--- src/rtl/trig_gen_pkg.sv ---
// trig_burst_gen shared definitions: FSM encoding,
// clamp limits and default field width.
`timescale 1ns/1ps
package trig_gen_pkg;

  localparam int CNT_W_DEF = 32;
  localparam int STEP_MIN  = 2;
  localparam int WIDTH_MIN = 1;

  typedef logic [1:0] state_t;

  localparam state_t ST_IDLE  = 2'd0;
  localparam state_t ST_DELAY = 2'd1;
  localparam state_t ST_PULSE = 2'd2;
  localparam state_t ST_DONE  = 2'd3;

endpackage

--- src/rtl/trig_in_sync.sv ---
// Multi-stage synchroniser; EDGE selects a rising-edge
// pulse output instead of the synchronised level.
`timescale 1ns/1ps
module trig_in_sync #(
  parameter int STAGES = 2,
  parameter bit EDGE   = 1'b0
) (
  input  logic I_clk_100mhz,
  input  logic I_Rst_n,
  input  logic din,
  output logic dout
);

  logic [STAGES-1:0] sr;
  logic              prev;

  always_ff @(posedge I_clk_100mhz or negedge I_Rst_n) begin
    if (!I_Rst_n) begin
      sr   <= '0;
      prev <= 1'b0;
    end else begin
      sr   <= {sr[STAGES-2:0], din};
      prev <= sr[STAGES-1];
    end
  end

  assign dout = EDGE ? (sr[STAGES-1] & ~prev)
                     : sr[STAGES-1];

endmodule

--- src/rtl/trig_burst_gen.sv ---
// Multi-channel burst trigger generator.
// Define TRIG_GEN_CONT_EN to make Num==0 run continuously.
`timescale 1ns/1ps
module trig_burst_gen
  import trig_gen_pkg::*;
#(
  parameter int CNT_W       = CNT_W_DEF,
  parameter int N_CH        = 4,
  parameter int SYNC_STAGES = 2
) (
  input  logic             I_clk_100mhz,
  input  logic             I_Rst_n,
  input  logic             I_Trig_in,
  input  logic             I_Abort,
  input  logic [CNT_W-1:0] I_Trig_Num,
  input  logic [CNT_W-1:0] I_Trig_Step,
  input  logic [CNT_W-1:0] I_Trig_Width,
  input  logic [CNT_W-1:0] I_Trig_Delay,
  input  logic [N_CH-1:0]  I_Ch_En,
  output logic [N_CH-1:0]  O_Trig,
  output logic             O_Busy,
  output logic             O_Done,
  output logic [CNT_W-1:0] O_Pulse_Cnt
);

`ifdef TRIG_GEN_CONT_EN
  localparam bit CONT_EN = 1'b1;
`else
  localparam bit CONT_EN = 1'b0;
`endif

  localparam logic [CNT_W-1:0] ONE = CNT_W'(1);
  localparam logic [CNT_W-1:0] SMIN = CNT_W'(STEP_MIN);
  localparam logic [CNT_W-1:0] WMIN = CNT_W'(WIDTH_MIN);

  state_t state, state_nxt;

  logic             trig_rise;
  logic             abort_lvl;
  logic             start;
  logic [CNT_W-1:0] step_c, width_c;
  logic             cont_in;
  logic [CNT_W-1:0] num_q, step_q, width_q, delay_q;
  logic [N_CH-1:0]  en_q;
  logic             cont_q;
  logic [CNT_W-1:0] cnt_q, cnt_nxt;
  logic             period_end;
  logic             pulse_rise;
  logic [CNT_W-1:0] width_eff;
  logic [N_CH-1:0]  en_eff;
  logic [N_CH-1:0]  trig_d;
  logic             busy_d, done_d;
  logic [CNT_W-1:0] pcnt_d;

  trig_in_sync #(
    .STAGES (SYNC_STAGES),
    .EDGE   (1'b1)
  ) u_sync_trig (
    .I_clk_100mhz (I_clk_100mhz),
    .I_Rst_n      (I_Rst_n),
    .din          (I_Trig_in),
    .dout         (trig_rise)
  );

  trig_in_sync #(
    .STAGES (SYNC_STAGES),
    .EDGE   (1'b0)
  ) u_sync_abort (
    .I_clk_100mhz (I_clk_100mhz),
    .I_Rst_n      (I_Rst_n),
    .din          (I_Abort),
    .dout         (abort_lvl)
  );

  // abort level dominates a coincident start edge
  assign start = trig_rise & ~abort_lvl
               & (state == ST_IDLE);

  assign step_c = (I_Trig_Step < SMIN) ? SMIN
                                       : I_Trig_Step;

  assign width_c = (I_Trig_Width < WMIN) ? WMIN :
                   (I_Trig_Width >= step_c) ? step_c - ONE :
                   I_Trig_Width;

  assign cont_in = CONT_EN & (I_Trig_Num == '0);

  assign period_end = (cnt_q == step_q - ONE);

  always_ff @(posedge I_clk_100mhz or negedge I_Rst_n) begin
    if (!I_Rst_n) begin
      num_q   <= '0;
      step_q  <= SMIN;
      width_q <= WMIN;
      delay_q <= '0;
      en_q    <= '0;
      cont_q  <= 1'b0;
    end else if (start) begin
      num_q   <= I_Trig_Num;
      step_q  <= step_c;
      width_q <= width_c;
      delay_q <= I_Trig_Delay;
      en_q    <= I_Ch_En;
      cont_q  <= cont_in;
    end
  end

  always_ff @(posedge I_clk_100mhz or negedge I_Rst_n) begin
    if (!I_Rst_n) state <= ST_IDLE;
    else          state <= state_nxt;
  end

  always_comb begin
    state_nxt = state;
    unique case (state)
      ST_IDLE: begin
        if (start) begin
          if ((I_Trig_Num == '0) && !CONT_EN)
            state_nxt = ST_DONE;
          else if (I_Trig_Delay != '0)
            state_nxt = ST_DELAY;
          else
            state_nxt = ST_PULSE;
        end
      end
      ST_DELAY: begin
        if (abort_lvl)
          state_nxt = ST_DONE;
        else if (cnt_q == delay_q)
          state_nxt = ST_PULSE;
      end
      ST_PULSE: begin
        if (abort_lvl)
          state_nxt = ST_DONE;
        else if (period_end && !cont_q
                 && (O_Pulse_Cnt == num_q))
          state_nxt = ST_DONE;
      end
      ST_DONE:  state_nxt = ST_IDLE;
      default:  state_nxt = ST_IDLE;
    endcase
  end

  // cnt_q counts delay cycles, then the phase within a period
  always_comb begin
    cnt_nxt = '0;
    unique case (1'b1)
      (state_nxt == ST_DELAY):
        cnt_nxt = (state == ST_IDLE) ? ONE
                                     : cnt_q + ONE;
      (state_nxt == ST_PULSE):
        cnt_nxt = (state == ST_PULSE && !period_end)
                ? cnt_q + ONE : '0;
      default: cnt_nxt = '0;
    endcase
  end

  always_comb begin
    pulse_rise = (state_nxt == ST_PULSE)
               && (cnt_nxt == '0);
    width_eff  = start ? width_c : width_q;
    en_eff     = start ? I_Ch_En : en_q;
    trig_d     = '0;
    if (state_nxt == ST_PULSE && cnt_nxt < width_eff)
      trig_d = en_eff;
    busy_d = (state_nxt != ST_IDLE);
    done_d = (state_nxt == ST_DONE);
    if (start)
      pcnt_d = pulse_rise ? ONE : '0;
    else if (pulse_rise)
      pcnt_d = O_Pulse_Cnt + ONE;
    else
      pcnt_d = O_Pulse_Cnt;
  end

  always_ff @(posedge I_clk_100mhz or negedge I_Rst_n) begin
    if (!I_Rst_n) begin
      cnt_q       <= '0;
      O_Trig      <= '0;
      O_Busy      <= 1'b0;
      O_Done      <= 1'b0;
      O_Pulse_Cnt <= '0;
    end else begin
      cnt_q       <= cnt_nxt;
      O_Trig      <= trig_d;
      O_Busy      <= busy_d;
      O_Done      <= done_d;
      O_Pulse_Cnt <= pcnt_d;
    end
  end

endmodule

--- config.mk ---
export PLATFORM = asap7
export DESIGN_NAME = trig_burst_gen
export DESIGN_NICKNAME = d
export VERILOG_FILES = /design/src/rtl/trig_gen_pkg.sv /design/src/rtl/trig_in_sync.sv /design/src/rtl/trig_burst_gen.sv
export SDC_FILE = /design/constraint.sdc
export NUM_CORES = 1
export LEC_CHECK = 0
export BUFFER_PORTS_ARGS = -buffer_cell BUFx2_ASAP7_75t_R
export CAP_MARGIN = 25
export CORE_ASPECT_RATIO = 1.25
export CORE_UTILIZATION = 61
export CORNER = BC
export CTS_CLUSTER_DIAMETER = 40
export DETAILED_ROUTE_END_ITERATION = 8
export PLACE_DENSITY = 0.84
export SYNTH_ARGS = -nofsm -noshare
export SYNTH_HDL_FRONTEND = slang
export SYNTH_SLANG_ARGS = --single-unit
--- constraint.sdc ---
# times in ps, capacitances in fF
create_clock -name I_clk_100mhz -period 560 [get_ports I_clk_100mhz]
set_input_delay 56 -clock I_clk_100mhz [delete_from_list [all_inputs] [get_ports I_clk_100mhz]]
set_output_delay 56 -clock I_clk_100mhz [all_outputs]
set_load 5 [all_outputs]
--- asap7_excerpts/config.mk ---
# Excerpt of asap7/config.mk
# The design's config.mk overrides what is set with ?=.
export DONT_USE_CELLS          = *x1p*_ASAP7* *xp*_ASAP7*
export DONT_USE_CELLS          += SDF* ICG*
export MIN_ROUTING_LAYER       ?= M2
export MIN_CLK_ROUTING_LAYER   ?= M4
export MAX_ROUTING_LAYER       ?= M7
--- asap7_excerpts/tech.lef ---
# Excerpt of asap7/lef/asap7_tech_1x_201209.lef
LAYER M2
  TYPE ROUTING ;
  DIRECTION HORIZONTAL ;
  WIDTH 0.018 ;
  PITCH 0.045 0.036 ;
END M2
LAYER M3
  TYPE ROUTING ;
  DIRECTION VERTICAL ;
  PITCH 0.036 ;
  WIDTH 0.018 ;
END M3
LAYER M4
  TYPE ROUTING ;
  DIRECTION HORIZONTAL ;
  PITCH 0.048 ;
  WIDTH 0.024 ;
END M4
LAYER M5
  TYPE ROUTING ;
  DIRECTION VERTICAL ;
  PITCH 0.048 ;
  WIDTH 0.024 ;
END M5
LAYER M6
  TYPE ROUTING ;
  DIRECTION HORIZONTAL ;
  PITCH 0.064 ;
  WIDTH 0.032 ;
END M6
LAYER M7
  TYPE ROUTING ;
  DIRECTION VERTICAL ;
  PITCH 0.064 ;
  WIDTH 0.032 ;
  TYPE ROUTING ;
  DIRECTION VERTICAL ;
END M7
# Excerpt of asap7/lef/asap7sc7p5t_28_R_1x_220121a.lef
SITE asap7sc7p5t
  CLASS CORE ;
  SIZE 0.054 BY 0.270 ;
END asap7sc7p5t
--- asap7_excerpts/setRC.tcl ---
# Excerpt of asap7/setRC.tcl
# Resistance in kohm and capacitance in fF, per um of wire. Final timing uses extracted values instead.
set_layer_rc -layer M2 -resistance 4.62311E-02 -capacitance 1.84542E-01
set_layer_rc -layer M3 -resistance 3.63251E-02 -capacitance 1.53955E-01
set_layer_rc -layer M4 -resistance 2.03083E-02 -capacitance 1.89434E-01
set_layer_rc -layer M5 -resistance 1.93005E-02 -capacitance 1.71593E-01
set_layer_rc -layer M6 -resistance 1.18619E-02 -capacitance 1.76146E-01
set_layer_rc -layer M7 -resistance 1.25311E-02 -capacitance 1.47030E-01
set_wire_rc -signal -resistance 3.23151E-02 -capacitance 1.73323E-01
set_wire_rc -clock -resistance 5.13971E-02 -capacitance 1.44549E-01
--- asap7_excerpts/cells.lib ---
/* An excerpt, not the whole library; the values are those that the flow read. Cells: for some kinds
   of gate, the type with the most instances after synthesis of run 1. It also covers part of the
   worst setup path after synthesis of run 1. Some of that path's arcs have their delay table, in
   full. All files have the units and conditions of the first. Everything else is left out. */
/* asap7/lib/NLDM/asap7sc7p5t_AO_RVT_FF_nldm_211120.lib.gz */
library (asap7sc7p5t_AO_RVT_FF_nldm_211120) {
  delay_model : table_lookup;
  capacitive_load_unit (1,ff);
  leakage_power_unit : "1pW";
  time_unit : "1ps";
  voltage_unit : "1V";
  input_threshold_pct_fall : 50;
  input_threshold_pct_rise : 50;
  nom_temperature : 0;
  nom_voltage : 0.77;
  output_threshold_pct_fall : 50;
  output_threshold_pct_rise : 50;
  slew_lower_threshold_pct_fall : 10;
  slew_lower_threshold_pct_rise : 10;
  slew_upper_threshold_pct_fall : 90;
  slew_upper_threshold_pct_rise : 90;
  operating_conditions (PVT_0P77V_0C) {
    process : 1;
    temperature : 0;
    voltage : 0.77;
  }
  cell (AO21x1_ASAP7_75t_R) {
    area : 0.08748;
    leakage_power () {
      value : 82.0151;
    }
    pin (Y) {
      direction : output;
      function : "(A1 * A2) + (B)";
      max_capacitance : 46.08;
    }
    pin (A1) {
      direction : input;
      capacitance : 0.620008;
    }
    pin (A2) {
      direction : input;
      capacitance : 0.634173;
    }
    pin (B) {
      direction : input;
      capacitance : 0.634463;
    }
  }
}
/* asap7/lib/NLDM/asap7sc7p5t_INVBUF_RVT_FF_nldm_220122.lib.gz */
library (asap7sc7p5t_INVBUF_RVT_FF_nldm_211120) {
  cell (INVx1_ASAP7_75t_R) {
    area : 0.04374;
    leakage_power () {
      value : 32.6162;
    }
    pin (Y) {
      direction : output;
      function : "!A";
      max_capacitance : 46.08;
    }
    pin (A) {
      direction : input;
      capacitance : 0.683716;
    }
  }
}
/* asap7/lib/NLDM/asap7sc7p5t_SIMPLE_RVT_FF_nldm_211120.lib.gz */
library (asap7sc7p5t_SIMPLE_RVT_FF_nldm_250407) {
  lu_table_template (delay_template_7x7) {
    variable_1 : input_net_transition;
    variable_2 : total_output_net_capacitance;
  }
  cell (AND3x2_ASAP7_75t_R) {
    area : 0.10206;
    pin (Y) {
      direction : output;
      function : "(A * B * C)";
      max_capacitance : 92.16;
      timing () {
        related_pin : "C";
        timing_sense : positive_unate;
        timing_type : combinational;
        cell_rise (delay_template_7x7) {
          index_1 ("5, 10, 20, 40, 80, 160, 320");
          index_2 ("1.44, 2.88, 5.76, 11.52, 23.04, 46.08, 92.16");
          values ( \
            "20.8595, 23.7911, 28.6501, 37.0738, 52.7043, 83.2407, 144.086", \
            "21.5565, 24.4839, 29.3456, 37.7633, 53.3973, 83.9436, 144.774", \
            "22.8341, 25.763, 30.6164, 39.0352, 54.6688, 85.2211, 146.055", \
            "24.8464, 27.8319, 32.7705, 41.267, 56.9442, 87.4818, 148.321", \
            "27.9655, 31.0326, 36.036, 44.6269, 60.4475, 91.0697, 151.908", \
            "32.5601, 35.8158, 40.9738, 49.7267, 65.5362, 96.2103, 157.218", \
            "38.5549, 42.1204, 47.6565, 56.7682, 72.9357, 103.655, 164.643" \
          );
        }
      }
    }
    pin (A) {
      direction : input;
      capacitance : 0.654126;
    }
    pin (B) {
      direction : input;
      capacitance : 0.612335;
    }
    pin (C) {
      direction : input;
      capacitance : 0.645518;
    }
  }
  cell (NAND2x1_ASAP7_75t_R) {
    area : 0.08748;
    pin (Y) {
      direction : output;
      function : "(!A) + (!B)";
      max_capacitance : 46.08;
      timing () {
        related_pin : "B";
        timing_sense : negative_unate;
        timing_type : combinational;
        cell_rise (delay_template_7x7) {
          index_1 ("5, 10, 20, 40, 80, 160, 320");
          index_2 ("0.72, 1.44, 2.88, 5.76, 11.52, 23.04, 46.08");
          values ( \
            "6.22961, 8.31209, 12.2772, 19.9626, 35.14, 65.3641, 125.764", \
            "7.80387, 9.91639, 13.8902, 21.6295, 36.8554, 67.1283, 127.512", \
            "10.0462, 12.84, 17.2648, 25.0184, 40.2995, 70.6058, 131.058", \
            "13.3297, 16.99, 22.7989, 31.8865, 47.2529, 77.6117, 138.115", \
            "18.2496, 23.0692, 30.6842, 42.7136, 61.0688, 91.7357, 152.261", \
            "25.8527, 32.0535, 42.1948, 58.0262, 82.2779, 119.461, 180.477", \
            "38.1517, 46.3585, 59.5284, 80.5217, 112.785, 161.697, 236.168" \
          );
        }
      }
    }
    pin (A) {
      direction : input;
      capacitance : 1.07898;
    }
    pin (B) {
      direction : input;
      capacitance : 1.08055;
    }
  }
  cell (NOR2x1_ASAP7_75t_R) {
    area : 0.08748;
    cell_leakage_power : 45.8729;
    leakage_power () {
      value : 45.8729;
    }
    pin (Y) {
      direction : output;
      function : "(!A * !B)";
      max_capacitance : 46.08;
    }
    pin (A) {
      direction : input;
      capacitance : 1.08944;
    }
    pin (B) {
      direction : input;
      capacitance : 1.10419;
    }
  }
  cell (XNOR2x2_ASAP7_75t_R) {
    area : 0.16038;
    cell_leakage_power : 154.365;
    leakage_power () {
      value : 154.365;
    }
    pin (Y) {
      direction : output;
      function : "(A * B) + (!A * !B)";
      max_capacitance : 92.16;
    }
    pin (A) {
      direction : input;
      capacitance : 1.08224;
    }
    pin (B) {
      direction : input;
      capacitance : 1.01434;
    }
  }
}
/* asap7/lib/NLDM/asap7sc7p5t_SEQ_RVT_FF_nldm_220123.lib */
library (asap7sc7p5t_SEQ_RVT_FF_nldm_220123) {
  cell (DFFASRHQNx1_ASAP7_75t_R) {
    area : 0.37908;
    leakage_power () {
      value : 190.671;
    }
    pin (QN) {
      direction : output;
      function : "IQN";
      max_capacitance : 46.08;
    }
    pin (CLK) {
      direction : input;
      capacitance : 0.503152;
    }
    pin (D) {
      direction : input;
      capacitance : 0.623429;
    }
    pin (RESETN) {
      direction : input;
      capacitance : 0.802909;
    }
    pin (SETN) {
      direction : input;
      capacitance : 1.16446;
    }
    ff (IQN,IQNN) {
      clear : "!SETN";
      clocked_on : "CLK";
      next_state : "!D";
      preset : "!RESETN";
    }
  }
}
# Yosys cells after proc, flatten, opt, wreduce, memory -nomap -nowiden
# Index checks and enable logic that the tools add are counted.
[word_totals] reg_bits=209 out_inout_bits=38 wordCells=67 in_bits=136
[op_classes] bitwise_logic=5 magnitude_cmp=4 mux=20 addsub=4 reduce_logical=11 n_eq_ne=9
[ops] cell="$mux W32" count=8
[ops] cell="$eq A32 B32 Y1" count=3
[ops] cell="$add A32 B1 Y32 const B" count=2
[ops] cell="$logic_not A32 Y1" count=2
[ops] cell="$pmux W32 S2" count=1
[ops] cell="$sub A32 B1 Y32 const B" count=2
[ops] cell="$ge A32 B32 Y1" count=1
[ops] cell="$lt A32 B1 Y1 const B" count=1
[ops] cell="$lt A32 B2 Y1 const B" count=1
[ops] cell="$lt A32 B32 Y1" count=1
[ops] cell="$reduce_bool A32 Y1" count=1
[ops] cell="$mux W2" count=7
[ops] cell="$eq A2 B2 Y1 const B" count=4
[ops] cell="$mux W4" count=2
[ops] cell="$pmux W2 S4" count=1
[ops] cell="$eq A2 B1 Y1 const B" count=2
[ops] cell="$logic_and A1 B1 Y1" count=4
[ops] cell="$reduce_bool A2 Y1" count=2
[ops] cell="$and A1 B1 Y1" count=3
[ops] cell="$logic_not A2 Y1" count=1
[ops] cell="$not A1 Y1" count=2
[ops] cell="$logic_not A1 Y1" count=1
[ops] cell="$mux W1" count=1

# Depth between registers and ports, before layout
# Gate-level depths: netlist of run 1.
[depth] ltp_word=12 mapped_depth=20 mapped_depth_nobuf=16

# Cells and area by module
# From an unflattened synthesis of run 1, not the netlist that was laid out.
[hier_totals] cells_unflattened=1608 hier_area_um2=220.085
[by_module_without_submodules] module="trig_burst_gen" area_each_um2=217.694 instances=1 seq_area_each_um2=77.332 cells_each=1596
[by_module_without_submodules] module="trig_in_sync (u_sync_trig)" area_each_um2=1.443 instances=1 seq_area_each_um2=1.137 cells_each=7
[by_module_without_submodules] module="trig_in_sync (u_sync_abort)" area_each_um2=0.948 instances=1 seq_area_each_um2=0.758 cells_each=5

# Least setup slack after synthesis of run 1
# No wires, ideal clock.
[synth_timing] path_kind="flip-flop to flip-flop" startpoint="register cnt_q[1]" endpoint="register O_Pulse_Cnt[28]" required_ps=545.2 path_slack_ps=47.7 n_path_buf=7 synth_period_minus_slack_ps=512.3 path_stages_with_launch=21 setup_time_ps=14.8 t_arrival_ps=497.6 path_cell_list="DFFASRHQNx1 -> BUFx2 -> OR5x1 -> BUFx3 -> OR5x1 -> BUFx2 -> OR5x1 -> BUFx3 -> OR5x1 -> BUFx2 -> NOR3x2 -> XNOR2x2 -> OR4x1 -> AND2x2 -> OR4x1 -> BUFx3 -> OR4x1 -> BUFx3 -> OR4x1 -> NAND2x1 -> AND3x2"
[synth_between] elab_chain_len=10 elab_cells_between_ends=19
[synth_rtl] element="from (decl)" line_no="trig_burst_gen.sv:46" text="logic [CNT_W-1:0] cnt_q, cnt_nxt;"
[synth_rtl] element="from (signal assigned)" line_no="trig_burst_gen.sv:184" text="cnt_q <= cnt_nxt;"
[synth_rtl] element="$eq A32 B32 Y1" line_no="trig_burst_gen.sv:88" text="assign period_end = (cnt_q == step_q - ONE);"
[synth_rtl] element="$logic_and A1 B1 Y1" line_no="trig_burst_gen.sv:136" text="&& (O_Pulse_Cnt == num_q))"
[synth_rtl] element="$mux W2" line_no="trig_burst_gen.sv:135" text="else if (period_end && !cont_q"
[synth_rtl] element="$mux W2" line_no="trig_burst_gen.sv:133" text="if (abort_lvl)"
[synth_rtl] element="$pmux W2 S4" line_no="trig_burst_gen.sv:115" text="unique case (state)"
[synth_rtl] element="$eq A2 B2 Y1 or $eq A2 B1 Y1 (tied branches)" line_no="trig_burst_gen.sv:151, trig_burst_gen.sv:159, trig_burst_gen.sv:148"
[synth_rtl] element="$pmux W32 S2" line_no="trig_burst_gen.sv:147" text="unique case (1'b1)"
[synth_rtl] element="$logic_not A32 Y1" line_no="trig_burst_gen.sv:160" text="&& (cnt_nxt == '0);"
[synth_rtl] element="$logic_and A1 B1 Y1 *" line_no="trig_burst_gen.sv:160"
[synth_rtl] element="$reduce_bool A2 Y1 (no line) *"
[synth_rtl] element="to (signal assigned)" line_no="trig_burst_gen.sv:188" text="O_Pulse_Cnt <= pcnt_d;"
[synth_rtl] element="to (decl)" line_no="trig_burst_gen.sv:23" text="output logic [CNT_W-1:0] O_Pulse_Cnt"
# Mark *: on every way between the ends. The rest lies on a longest branch, timed or not.
# A chain may end at the register's enable or synchronous reset.

# Final worst setup path of run 1
[layout_timing] startpoint="register step_q[2]" endpoint="register O_Pulse_Cnt[7]"
[layout_between] elab_chain_len=11 elab_cells_between_ends=15
[layout_rtl] element="from (decl)" line_no="trig_burst_gen.sv:43" text="logic [CNT_W-1:0] num_q, step_q, width_q, delay_q;"
[layout_rtl] element="from (signal assigned)" line_no="trig_burst_gen.sv:100" text="step_q <= step_c;"
[layout_rtl] element="$sub A32 B1 Y32 *" line_no="trig_burst_gen.sv:88"
[layout_rtl] element="$eq A32 B32 Y1 *" line_no="trig_burst_gen.sv:88"
[layout_rtl] element="$logic_and A1 B1 Y1" line_no="trig_burst_gen.sv:136"
[layout_rtl] element="$mux W2" line_no="trig_burst_gen.sv:135"
[layout_rtl] element="$mux W2" line_no="trig_burst_gen.sv:133"
[layout_rtl] element="$pmux W2 S4" line_no="trig_burst_gen.sv:115"
[layout_rtl] element="$eq A2 B2 Y1 or $eq A2 B1 Y1 (tied branches)" line_no="trig_burst_gen.sv:151, trig_burst_gen.sv:148"
[layout_rtl] element="$pmux W32 S2 *" line_no="trig_burst_gen.sv:147"
[layout_rtl] element="via cnt_nxt[8]" line_no="trig_burst_gen.sv:46"
[layout_rtl] element="$logic_not A32 Y1 *" line_no="trig_burst_gen.sv:160"
[layout_rtl] element="$logic_and A1 B1 Y1 *" line_no="trig_burst_gen.sv:160"
[layout_rtl] element="$reduce_bool A2 Y1 (no line) *"
# The timed path passes the listed nets; every way through them passes the cells marked *.

# Use of the excerpt's cells after synthesis of run 1
[synth_cells_by_type] cell="DFFASRHQNx1" count=209 area_um2=79.228
[synth_cells_by_type] cell="INVx1" count=156 area_um2=6.823
[synth_cells_by_type] cell="XNOR2x2" count=132 area_um2=21.170
[synth_cells_by_type] cell="AO21x1" count=115 area_um2=10.060
[synth_cells_by_type] cell="NOR2x1" count=112 area_um2=9.798
[synth_cells_by_type] cell="NAND2x1" count=71 area_um2=6.211
[synth_cells_by_type] cell="AND3x2" count=2 area_um2=0.204
[synth_cells_by_type] cell="types not in the excerpt (40)" count=811 area_um2=89.084
[synth_cells_by_type] cell="total" count=1608 area_um2=222.578

# Cell delays on the worst setup path before layout of run 1
# No wires, ideal clock.
[synth_path_start] path_kind="flip-flop to flip-flop" launch_clk_at_ps=0.0
[synth_arcs] cell="DFFASRHQNx1" pins="CLK to QN" edge_in_out="rise to fall" input_transition_ps=0.0 load_fF=0.58 arc_delay_ps=34.2 t_out_ps=34.2
[synth_arcs] cell="BUFx2" pins="A to Y" edge_in_out="fall to fall" input_transition_ps=13.4 load_fF=5.19 arc_delay_ps=21.4 t_out_ps=55.6
[synth_arcs] cell="OR5x1" pins="D to Y" edge_in_out="fall to fall" input_transition_ps=16.0 load_fF=0.69 arc_delay_ps=32.8 t_out_ps=88.4
[synth_arcs] cell="BUFx3" pins="A to Y" edge_in_out="fall to fall" input_transition_ps=11.4 load_fF=4.80 arc_delay_ps=17.6 t_out_ps=106.0
[synth_arcs] cell="OR5x1" pins="D to Y" edge_in_out="fall to fall" input_transition_ps=11.3 load_fF=0.58 arc_delay_ps=31.5 t_out_ps=137.6
[synth_arcs] cell="BUFx2" pins="A to Y" edge_in_out="fall to fall" input_transition_ps=10.5 load_fF=4.81 arc_delay_ps=20.0 t_out_ps=157.5
[synth_arcs] cell="OR5x1" pins="D to Y" edge_in_out="fall to fall" input_transition_ps=15.0 load_fF=0.69 arc_delay_ps=32.7 t_out_ps=190.2
[synth_arcs] cell="BUFx3" pins="A to Y" edge_in_out="fall to fall" input_transition_ps=11.4 load_fF=5.66 arc_delay_ps=18.4 t_out_ps=208.6
[synth_arcs] cell="OR5x1" pins="C to Y" edge_in_out="fall to fall" input_transition_ps=12.6 load_fF=1.26 arc_delay_ps=33.5 t_out_ps=242.2
[synth_arcs] cell="BUFx2" pins="A to Y" edge_in_out="fall to fall" input_transition_ps=14.6 load_fF=8.93 arc_delay_ps=26.3 t_out_ps=268.4
[synth_arcs] cell="NOR3x2" pins="C to Y" edge_in_out="fall to rise" input_transition_ps=25.0 load_fF=3.95 arc_delay_ps=15.8 t_out_ps=284.3
[synth_arcs] cell="XNOR2x2" pins="B to Y" edge_in_out="rise to fall" input_transition_ps=21.9 load_fF=2.03 arc_delay_ps=29.0 t_out_ps=313.3
[synth_arcs] cell="OR4x1" pins="A to Y" edge_in_out="fall to fall" input_transition_ps=10.6 load_fF=0.58 arc_delay_ps=22.3 t_out_ps=335.6
[synth_arcs] cell="AND2x2" pins="B to Y" edge_in_out="fall to fall" input_transition_ps=9.2 load_fF=0.66 arc_delay_ps=14.1 t_out_ps=349.7
[synth_arcs] cell="OR4x1" pins="A to Y" edge_in_out="fall to fall" input_transition_ps=5.7 load_fF=0.69 arc_delay_ps=21.7 t_out_ps=371.4
[synth_arcs] cell="BUFx3" pins="A to Y" edge_in_out="fall to fall" input_transition_ps=9.8 load_fF=5.49 arc_delay_ps=17.8 t_out_ps=389.2
[synth_arcs] cell="OR4x1" pins="C to Y" edge_in_out="fall to fall" input_transition_ps=12.3 load_fF=1.32 arc_delay_ps=28.7 t_out_ps=417.9
[synth_arcs] cell="BUFx3" pins="A to Y" edge_in_out="fall to fall" input_transition_ps=13.3 load_fF=6.55 arc_delay_ps=19.8 t_out_ps=437.7
[synth_arcs] cell="OR4x1" pins="D to Y" edge_in_out="fall to fall" input_transition_ps=14.1 load_fF=1.68 arc_delay_ps=30.6 t_out_ps=468.3
[synth_arcs] cell="NAND2x1" pins="B to Y" edge_in_out="fall to rise" input_transition_ps=15.4 load_fF=0.65 arc_delay_ps=8.8 t_out_ps=477.0
[synth_arcs] cell="AND3x2" pins="C to Y" edge_in_out="rise to rise" input_transition_ps=15.0 load_fF=0.62 arc_delay_ps=20.5 t_out_ps=497.6
[synth_capture] t_arrival_ps=497.6 required_ps=545.2 path_slack_ps=47.7

==> impl_metrics.py, run 1 <==
metrics = {
    "clocking": {
        "clk_pin_slew_ps": 13,
        "cts_resized": 0,
        "clock-sinks": 209,
        "cts_root_buf": "BUFx4",
        "cts_tree": "built",
        "cts_buffers": 23,
        "htree_num_levels": 1,
        "clockBufferDepth": 3,
        "cts_setup_buffers": 0,
        "hold_buffers": 70,
        "clkLatencyLatePin_ps": 73,
    },
    "place": {
        "place_hpwl_mm": 4.20,
        "io_buffers": 173,
        "gp_congestion": 0.636,
        "place_ws_ps": 22.7,
    },
    "pwr": {
        "irDropWorstVdd_mv": 3.22,
        "finalPower_uw": 2670,
        "cellPowerDensity_mw_per_mm2": 10400,
        "p_leak_uw": 0.139,
    },
    "timing": {
        "period_minus_slack_ps": 548,
        "hold_ws_ps": -0.693,
        "rsz0062_at_grt": "no",
        "tns_ps": 0,
        "slew_violations": 46,
        "setup_viol": 0,
        "relSlewSlack_pct": -12.4,
        "finClkSkew_ps": 5.82,
        "worst_slew_pin_slew_ps": 360,
        "max_freq_mhz": 1820,
        "timing.final.crit_share_pct": 97.9,
        "setup_ws_ps": 11.8,
        "hold_viol": 1,
    },
    "routing": {
        "finalWirelength_mm": 5.43,
        "vias": 17200,
        "routed_via_density": 7.87,
        "postRouteAntennaNets": 0,
        "first_pass_iters": 4,
        "wl_per_cell_um": 2.48,
        "drt_iter0_drc": 593,
        "drc": 0,
    },
    "die": {
        "fp.dieH_um": 23.4,
        "initial_utilization_pct": 62.1,
        "core_sq_um": 358,
        "io-pin-count": 174,
        "die_area_sq_um": 446,
        "fp.dieW_um": 19.1,
        "rows": 78,
    },
    "finish": {
        "drive_above_1_share_pct": 36.3,
        "syn_to_final_growth_pct": 15.0,
        "post-route-util_pct": 71.5,
        "nets": 2153,
        "antenna_cells": 0,
        "fillCellCount": 1711,
    },
    "worst_setup_path": {
        "worst_setup_path_end_kind": "register",
        "r2r_cells": 17,
        "cp_data_arrival_time_ps": 605,
        "cp_data_required_time_ps": 616,
        "startpoint": "step_q[2]$_DFFE_PN0P_",
        "r2r_start": "step_q[2]$_DFFE_PN0P_",
        "cp-start-kind": "register",
        "endpoint": "O_Pulse_Cnt[7]$_DFFE_PN0P_",
        "crit_fanout": 17,
        "r2r_slack_ps": 12,
        "critical_path_class": "register to register",
        "r2r-end": "O_Pulse_Cnt[7]$_DFFE_PN0P_",
    },
    "logic_synthesis": {
        "synth_top_cell_area_share_pct": 35.6,
        "ys.flop_type": "DFFASRHQNx1",
        "netlist_instances": 1608,
        "avgSynthCellArea_sq_um": 0.138,
        "ys_types": 47,
        "syn_area_sq_um": 223,
        "yosysTopAreaCell": "DFFASRHQNx1",
        "yosys_warnings": 1,
        "ys_ff_latch": 209,
        "synth.area.top_cells": "DFFASRHQNx1 (36%), XNOR2x2 (9.5%), AO21x1 (4.5%)",
        "yosysSeqAreaShare_pct": 35.6,
        "ys_async_sr_fraction_pct": 100,
    },
    "flow_run": {
        "cap_viol_max_count": 0,
    },
    "grt": {
        "grt_max_degree": 129,
        "grt_pass1_wl_mm": 8.27,
        "grt_pass1_vias": 15700,
        "grt_usage_pct": 14.6,
        "overflow": 0,
    },
    "status": {
        "violations": "hold timing, slew limit",
        "outcome": "complete, but fails checks",
    },
    "hold_path": {
        "worstHoldPathType": "primary input to asynchronous set/reset pin",
    },
}
kinds of logic (layout without fill, tap and decap cells):
group,count (synthesis),after routing,synth area share (%)
AO/OA/AOI/OAI,332,332,17.5
buffers and inverters,258,474,6.53
adder cells (fa/ha/maj),12,12,0.707
AND/OR/NAND/NOR,611,611,26.3
other,1,209,0.0197
XOR/XNOR,185,185,13.3
flip-flops,209,209,35.6
worst min path at each step:
stage                                      from                          end  slack [ps]  cells after the start
global placement    u_sync_trig.sr[0]$_DFF_PN0_  u_sync_trig.sr[1]$_DFF_PN0_          31                      1
detailed placement  u_sync_trig.sr[0]$_DFF_PN0_  u_sync_trig.sr[1]$_DFF_PN0_          32                      1
finish                                  I_Rst_n         num_q[6]$_DFFE_PN0P_        -0.7                      2
CTS                            I_Trig_Delay[20]      delay_q[20]$_DFFE_PN0P_         0.2                      2
global route                    I_Trig_Step[10]       step_q[10]$_DFFE_PN0P_         0.1                      2
floorplan                               I_Rst_n        step_q[1]$_DFFE_PN1P_          30                      0
critical path, cell delays in order, from the launching register on:
cell and delay (ps):
DFFASRHQNx1 54, AND5x2 36, AND3x1 22, BUFx3 23, AO221x1 24, AO221x1 22, OR5x1 33, OR5x1 41
NAND3x1 37, BUFx3 28, AOI21x1 14, OR4x1 28, OR4x1 30, BUFx3 26, OR4x1 35, OR5x1 38
NAND2x1 9, OA211x2 21
state kept, by name, indices dropped and copies added, names as in the netlist:
signal	flops
state	2
O_Trig	4
width_q	32
step_q	32
O_Done	1
num_q	32
en_q	4
u_sync_trig.prev	1
O_Pulse_Cnt	32
cnt_q	32
O_Busy	1
u_sync_trig.sr	2
u_sync_abort.sr	2
delay_q	32
synth_stat cells, drive strengths merged (39+ instances only):
library cell,n
XNOR2,133
OR4,64
AND4,47
DFFASRHQN,209
NOR2,112
XOR2,52
INV,158
BUF,100
OA211,41
OR2,39
NAND2,73
OA21,43
AO21,116
OR3,68
AND2,64
AND3,74
layout make-up:
type / instances / area, sq um / area share, %
multi-input cells: 1140 / 129 / 50.3
clock inverters: 2 / 0.160 / 0.0626
well taps: 156 / 4.55 / 1.78
inverters: 158 / 6.94 / 2.71
repair buffers: 276 / 20.8 / 8.13
flip-flops and latches: 209 / 79.2 / 30.9
clock buffers: 38 / 6.33 / 2.47
tie cells: 209 / 9.14 / 3.57
routing by layer:
metal  up-vias  wire length [um]  track usage, %
M7           -                 0               0
M6           0                 2               0
M5           4               279            5.08
M4         182               609            2.48
M3        1357              2890            32.7
M2        9452              1660            30.5
M1        6229                 -               -
layout by cell type, fill, tap and decap left out, types with 6 or more instances in the layout:
cell type,instances
AO32x1,10
NAND2x1,70
BUFx12,7
XOR2x2,52
TIEHIx1,209
AO21x1,115
AO31x2,8
NAND3x1,11
BUFx2,250
NOR2x1,112
AND5x1,11
OR2x2,39
OA31x2,6
XNOR2x2,132
BUFx3,26
AND3x1,72
OR4x1,64
AOI211x1,7
OR5x1,38
NOR3x1,7
OA211x2,41
BUFx8,23
AND2x2,63
AOI21x1,18
OA21x2,43
OR3x1,68
AND4x1,46
MAJx2,12
AO22x1,10
OAI21x1,30
INVx1,156
DFFASRHQNx1,209
AO221x1,16
stage by stage:
step / std cells / hold slack (ps) / instance area [sq um]
2_1_floorplan: 1816 / 30.2 / 232
3_3_place_gp: 2075 / 30.9 / 244
3_5_place_dp: 2075 / 31.6 / 244
4_1_cts: 2185 / 0.167 / 256
5_1_grt: 2188 / 0.136 / 256
6_report: 2188 / -0.693 / 256
power breakdown:
part	internal (uW)	switching, uW	leakage, uW
registers	749	180	0.0232
logic	676	569	0.110
clock network	294	201	0.00566
total	1720	950	0.139
No activity file was read; power rests on OpenSTA's default activity.
==> run 2, diff against run 1 <==
- CORE_ASPECT_RATIO: 1.25 -> not set
==> run 2 against run 1 <==
  * The flow finishes with violations (slew limit)
  * Sequential cell count did not move
  * Final cell count down 0.64%
  * Worst hold slack better by 4.2 ps
  * Cell area decreased by 0.11%
  * First-iteration DRC count decreased by 19%
  * Wire length fell by 3.0%
  * Register-to-register slack about the same
  * Utilization down 0.49 points
  * Count of clock-buffer cells in the layout increased by 2
  * Critical endpoint unchanged
  * Largest cell class unchanged
  * Largest power group unchanged
  * Highest routed layer is now M5
==> impl_metrics.py, run 2 (synthesis results as in run 1) <==
metrics = {
    "clocking": {
        "clkLatencyLatePin_ps": 73,
        "htree_num_levels": 1,
        "clk_pin_slew_ps": 13,
        "clock-sinks": 209,
        "clockBufferDepth": 3,
        "cts_tree": "built",
        "cts_buffers": 25,
        "cts_root_buf": "BUFx4",
    },
    "grt": {
        "grt_pass1_wl_mm": 8.16,
        "grt_max_degree": 125,
        "overflow": 0,
        "grt_pass1_vias": 15600,
        "grt_usage_pct": 13.9,
    },
    "flow_run": {
        "cap_viol_max_count": 0,
    },
    "timing": {
        "max_freq_mhz": 1820,
        "tns_ps": 0,
        "period_minus_slack_ps": 548,
        "worst_slew_pin_slew_ps": 335,
        "setup_viol": 0,
        "slew_violations": 27,
        "rsz0062_at_grt": "no",
        "timing.final.crit_share_pct": 97.9,
        "relSlewSlack_pct": -4.84,
        "finClkSkew_ps": 6.15,
        "hold_viol": 0,
    },
    "worst_setup_path": {
        "r2r_start": "step_q[2]$_DFFE_PN0P_",
        "r2r_slack_ps": 12,
        "cp_data_arrival_time_ps": 604,
        "worst_setup_path_end_kind": "register",
        "cp_data_required_time_ps": 616,
        "crit_top_cell": "OR5x1",
        "startpoint": "step_q[2]$_DFFE_PN0P_",
        "critical_path_class": "register to register",
        "endpoint": "O_Pulse_Cnt[7]$_DFFE_PN0P_",
        "critPathSlowestCell": "DFFASRHQNx1",
        "r2r-end": "O_Pulse_Cnt[7]$_DFFE_PN0P_",
        "cp-start-kind": "register",
        "r2r_cells": 16,
        "crit_fanout": 17,
        "slowest_delay_ps": 54,
        "crit_chain": "AND5x2 > AND3x1 > BUFx3 > AO221x1 > AO221x1 > OR5x1 > OR5x1 > AND3x2 > OA211x2 > OR5x1 > OR4x1 > BUFx3 > OR4x1 > OR5x1 > NAND2x1 > OA211x2",
    },
    "pwr": {
        "cellPowerDensity_mw_per_mm2": 10400,
        "p_leak_uw": 0.139,
        "irDropWorstVdd_mv": 3.40,
        "finalPower_uw": 2670,
    },
    "place": {
        "io_buffers": 173,
        "gp_congestion": 0.635,
        "place_area_sq_um": 244,
        "place_hpwl_mm": 4.05,
    },
    "finish": {
        "nets": 2154,
        "final_area_sq_um": 256,
        "antenna_cells": 0,
        "layout_commonest_cell": "BUFx2",
        "drive_above_1_share_pct": 36.4,
        "layout_common_cells": "BUFx2 (252), DFFASRHQNx1 (209), TIEHIx1 (209)",
        "syn_to_final_growth_pct": 14.9,
    },
    "hold_path": {
        "worstHoldPathType": "primary input to register",
    },
    "routing": {
        "wl_m2_mm": 1.65,
        "wl_per_cell_um": 2.42,
        "wl_m4_um": 653,
        "top_layer": "M5",
        "wl_m3_mm": 2.77,
        "drt_iter0_drc": 481,
        "finalWirelength_mm": 5.27,
        "postRouteAntennaNets": 0,
        "routed_via_density": 7.94,
        "drc": 0,
        "first_pass_iters": 4,
        "vias": 17300,
    },
    "die": {
        "core_sq_um": 360,
        "initial_utilization_pct": 61.8,
        "fp.dieW_um": 21.1,
        "rows": 70,
        "io-pin-count": 174,
        "die_area_sq_um": 445,
        "fp.dieH_um": 21.1,
    },
    "status": {
        "outcome": "complete, but fails checks",
        "violations": "slew limit",
    },
}
[run 2: how the worst min path moves through the flow]
stage,slack [ps],to,start,cells past startpoint
floorplan,30,step_q[1]$_DFFE_PN1P_,I_Rst_n,0
global placement,31,u_sync_trig.sr[1]$_DFF_PN0_,u_sync_trig.sr[0]$_DFF_PN0_,1
detailed placement,31,u_sync_trig.sr[1]$_DFF_PN0_,u_sync_trig.sr[0]$_DFF_PN0_,1
CTS,0.01,delay_q[28]$_DFFE_PN0P_,I_Trig_Delay[28],2
global route,0.1,step_q[23]$_DFFE_PN0P_,I_Trig_Step[23],2
finish,4,step_q[10]$_DFFE_PN0P_,I_Trig_Step[10],2
[run 2: metal layers]
layer  global-route usage, %  vias to the layer above
M4                      2.52                      175
M6                         0                        0
M2                      31.3                     9411
M3                      30.3                     1454
M7                         0                        -
M1                         -                     6230
M5                      3.44                        0
[run 2: worst max-delay path: cells and delay by family (launching register included)]
kind / cells / cell delay, ps
buf+inv: 2 / 51
flops: 1 / 54
compound gates: 4 / 101
simple gates: 10 / 315
[run 2: where the power goes]
| group | internal, uW | switching (uW) | total [uW] |
|---|---|---|---|
| Combinational | 673 | 566 | 1240 |
| Clock | 293 | 210 | 503 |
| Sequential | 749 | 178 | 927 |
[run 2: cell type report]
type	instances	area (sq um)
clock buffer	40	6.36
clock inverter	3	0.262
fill	1763	105
inverter	158	6.94
multi-input combinational	1140	129
sequential	209	79.2
tap	140	4.08
tie	209	9.14
timing repair buffer	275	20.7
[run 2: repair_timing]
item,CTS,global route
hold endpoints to repair,68,3
hold buffers,70,3
resized for setup,0,1
setup buffers,0,0
setup endpoints to repair,0,1
[run 2: metrics by stage]
stage,utilization [%],cells,hold slack [ps],setup WS (ps)
6_report,71.0,2174,3.54,11.9
5_1_grt,71.0,2174,0.140,2.93
4_1_cts,70.9,2171,0.0115,15.3
3_5_place_dp,67.6,2058,31.1,21.3
3_3_place_gp,67.6,2058,31.4,26.8
2_1_floorplan,-,1816,30.2,47.7
==> run 3, diff against run 2 <==
- MAX_ROUTING_LAYER: not set -> M5
==> run 3 against run 2 <==
  * The flow now finishes without violations
  * Combinational power about the same
  * Clock skew down 0.13 ps
  * Wire length up 0.82%
  * Cell area up 0.41%
  * Maximum frequency about the same
  * Sequential cell count unchanged
  * Worst hold slack better by 0.14 ps
  * Register-to-register slack about the same
  * Worst setup slack worse by 0.48 ps
  * Non-clock buffer count up 11
  * Highest routed layer unchanged
==> impl_metrics.py, run 3 (synthesis results as in run 1) <==
metrics = {
    "place": {
        "place_ws_ps": 14.9,
        "gp_congestion": 0.704,
        "io_buffers": 173,
        "place_hpwl_mm": 4.06,
    },
    "finish": {
        "drive_above_1_share_pct": 36.8,
        "nets": 2165,
        "fillCellCount": 1788,
        "layout_common_cells": "BUFx2 (256), DFFASRHQNx1 (209), TIEHIx1 (209)",
        "antenna_cells": 0,
        "syn_to_final_growth_pct": 15.4,
        "layout_commonest_cell": "BUFx2",
    },
    "routing": {
        "postRouteAntennaNets": 0,
        "wl_m4_um": 619,
        "drt_iter0_drc": 539,
        "routed_via_density": 7.88,
        "vias": 17200,
        "finalWirelength_mm": 5.31,
        "wl_m2_mm": 1.70,
        "wl_m3_mm": 2.82,
        "wl_per_cell_um": 2.43,
        "top_layer": "M5",
        "first_pass_iters": 6,
        "drc": 0,
    },
    "worst_setup_path": {
        "cp-start-kind": "register",
        "crit_fanout": 17,
        "cp_data_required_time_ps": 617,
        "cp_data_arrival_time_ps": 606,
        "r2r_start": "step_q[4]$_DFFE_PN0P_",
        "worst_setup_path_end_kind": "register",
        "r2r_cells": 18,
        "critical_path_class": "register to register",
        "r2r-end": "O_Pulse_Cnt[7]$_DFFE_PN0P_",
        "r2r_slack_ps": 11,
    },
    "timing": {
        "setup_ws_ps": 11.4,
        "period_minus_slack_ps": 549,
        "relSlewSlack_pct": 7.66,
        "slew_violations": 0,
        "timing.final.crit_share_pct": 98.0,
        "max_freq_mhz": 1820,
        "setup_viol": 0,
        "tns_ps": 0,
        "hold_viol": 0,
        "worst_slew_pin_slew_ps": 295,
        "finClkSkew_ps": 6.02,
        "hold_ws_ps": 3.68,
    },
    "pwr": {
        "cellPowerDensity_mw_per_mm2": 10400,
        "irDropWorstVdd_mv": 3.19,
        "finalPower_uw": 2680,
        "p_leak_uw": 0.140,
    },
    "grt": {
        "grt_pass1_wl_mm": 8.19,
        "grt_max_degree": 125,
        "grt_usage_pct": 18.1,
        "grt_pass1_vias": 15300,
        "overflow": 0,
    },
    "hold_path": {
        "hold_path_end": "step_q[5]$_DFFE_PN0P_",
        "worstHoldPathType": "primary input to register",
        "hp-start": "I_Trig_Step[5]",
        "whs_path_depth": 2,
    },
    "die": {
        "rows": 70,
        "fp.dieW_um": 21.1,
        "initial_utilization_pct": 61.8,
        "io-pin-count": 174,
        "die_area_sq_um": 445,
        "fp.dieH_um": 21.1,
        "core_sq_um": 360,
    },
    "clocking": {
        "clkLatencyLatePin_ps": 74,
        "cts_buffers": 25,
        "clockBufferDepth": 3,
        "cts_root_buf": "BUFx4",
        "cts_resized": 0,
        "cts_tree": "built",
        "clock-sinks": 209,
        "htree_num_levels": 1,
        "clk_pin_slew_ps": 14,
    },
    "status": {
        "outcome": "finished, final reports clean",
    },
    "flow_run": {
        "cap_viol_max_count": 0,
    },
}
run 3: cell types whose count changed in the layout (fill, tap and decap cells not counted), sizes merged:
cell / change
BUF: +13
INV: -1
run 3: through the flow:
stage / instance area (sq um) / std cells / util (%)
after floorplan: 232 / 1816 / -
after global placement: 243 / 2054 / 67.5
after detailed placement: 243 / 2054 / 67.5
after CTS: 255 / 2172 / 70.9
after global routing: 257 / 2186 / 71.3
final: 257 / 2186 / 71.3
run 3: layout make-up:
type	count	area, sq um	share of cell area [%]
tie cells	209	9.14	3.56
inverters	158	6.94	2.70
well taps	140	4.08	1.59
flip-flops and latches	209	79.2	30.9
multi-input cells	1140	129	50.2
repair buffers	286	21.8	8.49
clock inverters	2	0.146	0.0568
clock buffers	42	6.58	2.56
run 3: per-layer routing:
metal	global-route usage, %	vias to the layer above
M5	2.72	0
M7	-	-
M3	30.5	1410
M6	-	0
M2	31.6	9362
M4	2.52	202
M1	-	6255
run 3: how the worst max path moves through the flow:
stage | endpoint | from | cells past startpoint | slack [ps]
after detailed placement | O_Pulse_Cnt[7]$_DFFE_PN0P_ | step_q[1]$_DFFE_PN1P_ | 18 | 15
after global placement | O_Pulse_Cnt[7]$_DFFE_PN0P_ | step_q[1]$_DFFE_PN1P_ | 18 | 23
after floorplan | O_Pulse_Cnt[28]$_DFFE_PN0P_ | cnt_q[1]$_DFF_PN0_ | 20 | 48
after CTS | O_Pulse_Cnt[7]$_DFFE_PN0P_ | step_q[1]$_DFFE_PN1P_ | 18 | 9
after global routing | O_Pulse_Cnt[7]$_DFFE_PN0P_ | step_q[4]$_DFFE_PN0P_ | 18 | -0.2
final | O_Pulse_Cnt[7]$_DFFE_PN0P_ | step_q[4]$_DFFE_PN0P_ | 18 | 11
run 3: worst max-delay path, stage by stage, from the launching register on:
cell	delay (ps)
DFFASRHQNx1	51
AND5x2	38
AND3x1	22
BUFx3	23
AO221x1	24
AO221x1	22
OR5x1	32
OR5x1	42
NAND3x1	25
NAND2x2	22
NAND2x2	21
INVx2	10
OR4x1	27
OR4x1	33
BUFx3	28
OR4x1	35
OR5x1	38
NAND2x1	9
OA211x2	21
run 3: power breakdown:
group,leakage (uW),switching [uW],total (uW),internal (uW)
Combinational,0.111,565,1240,680
Sequential,0.0232,182,932,750
Clock,0.00569,205,501,297
run 3: what timing repair did:
item                                    4_1_cts  5_1_grt
setup buffers                                 0        9
endpoints found under the hold margin        72        4
endpoints found under the setup margin        0        2
hold buffers                                 74        4
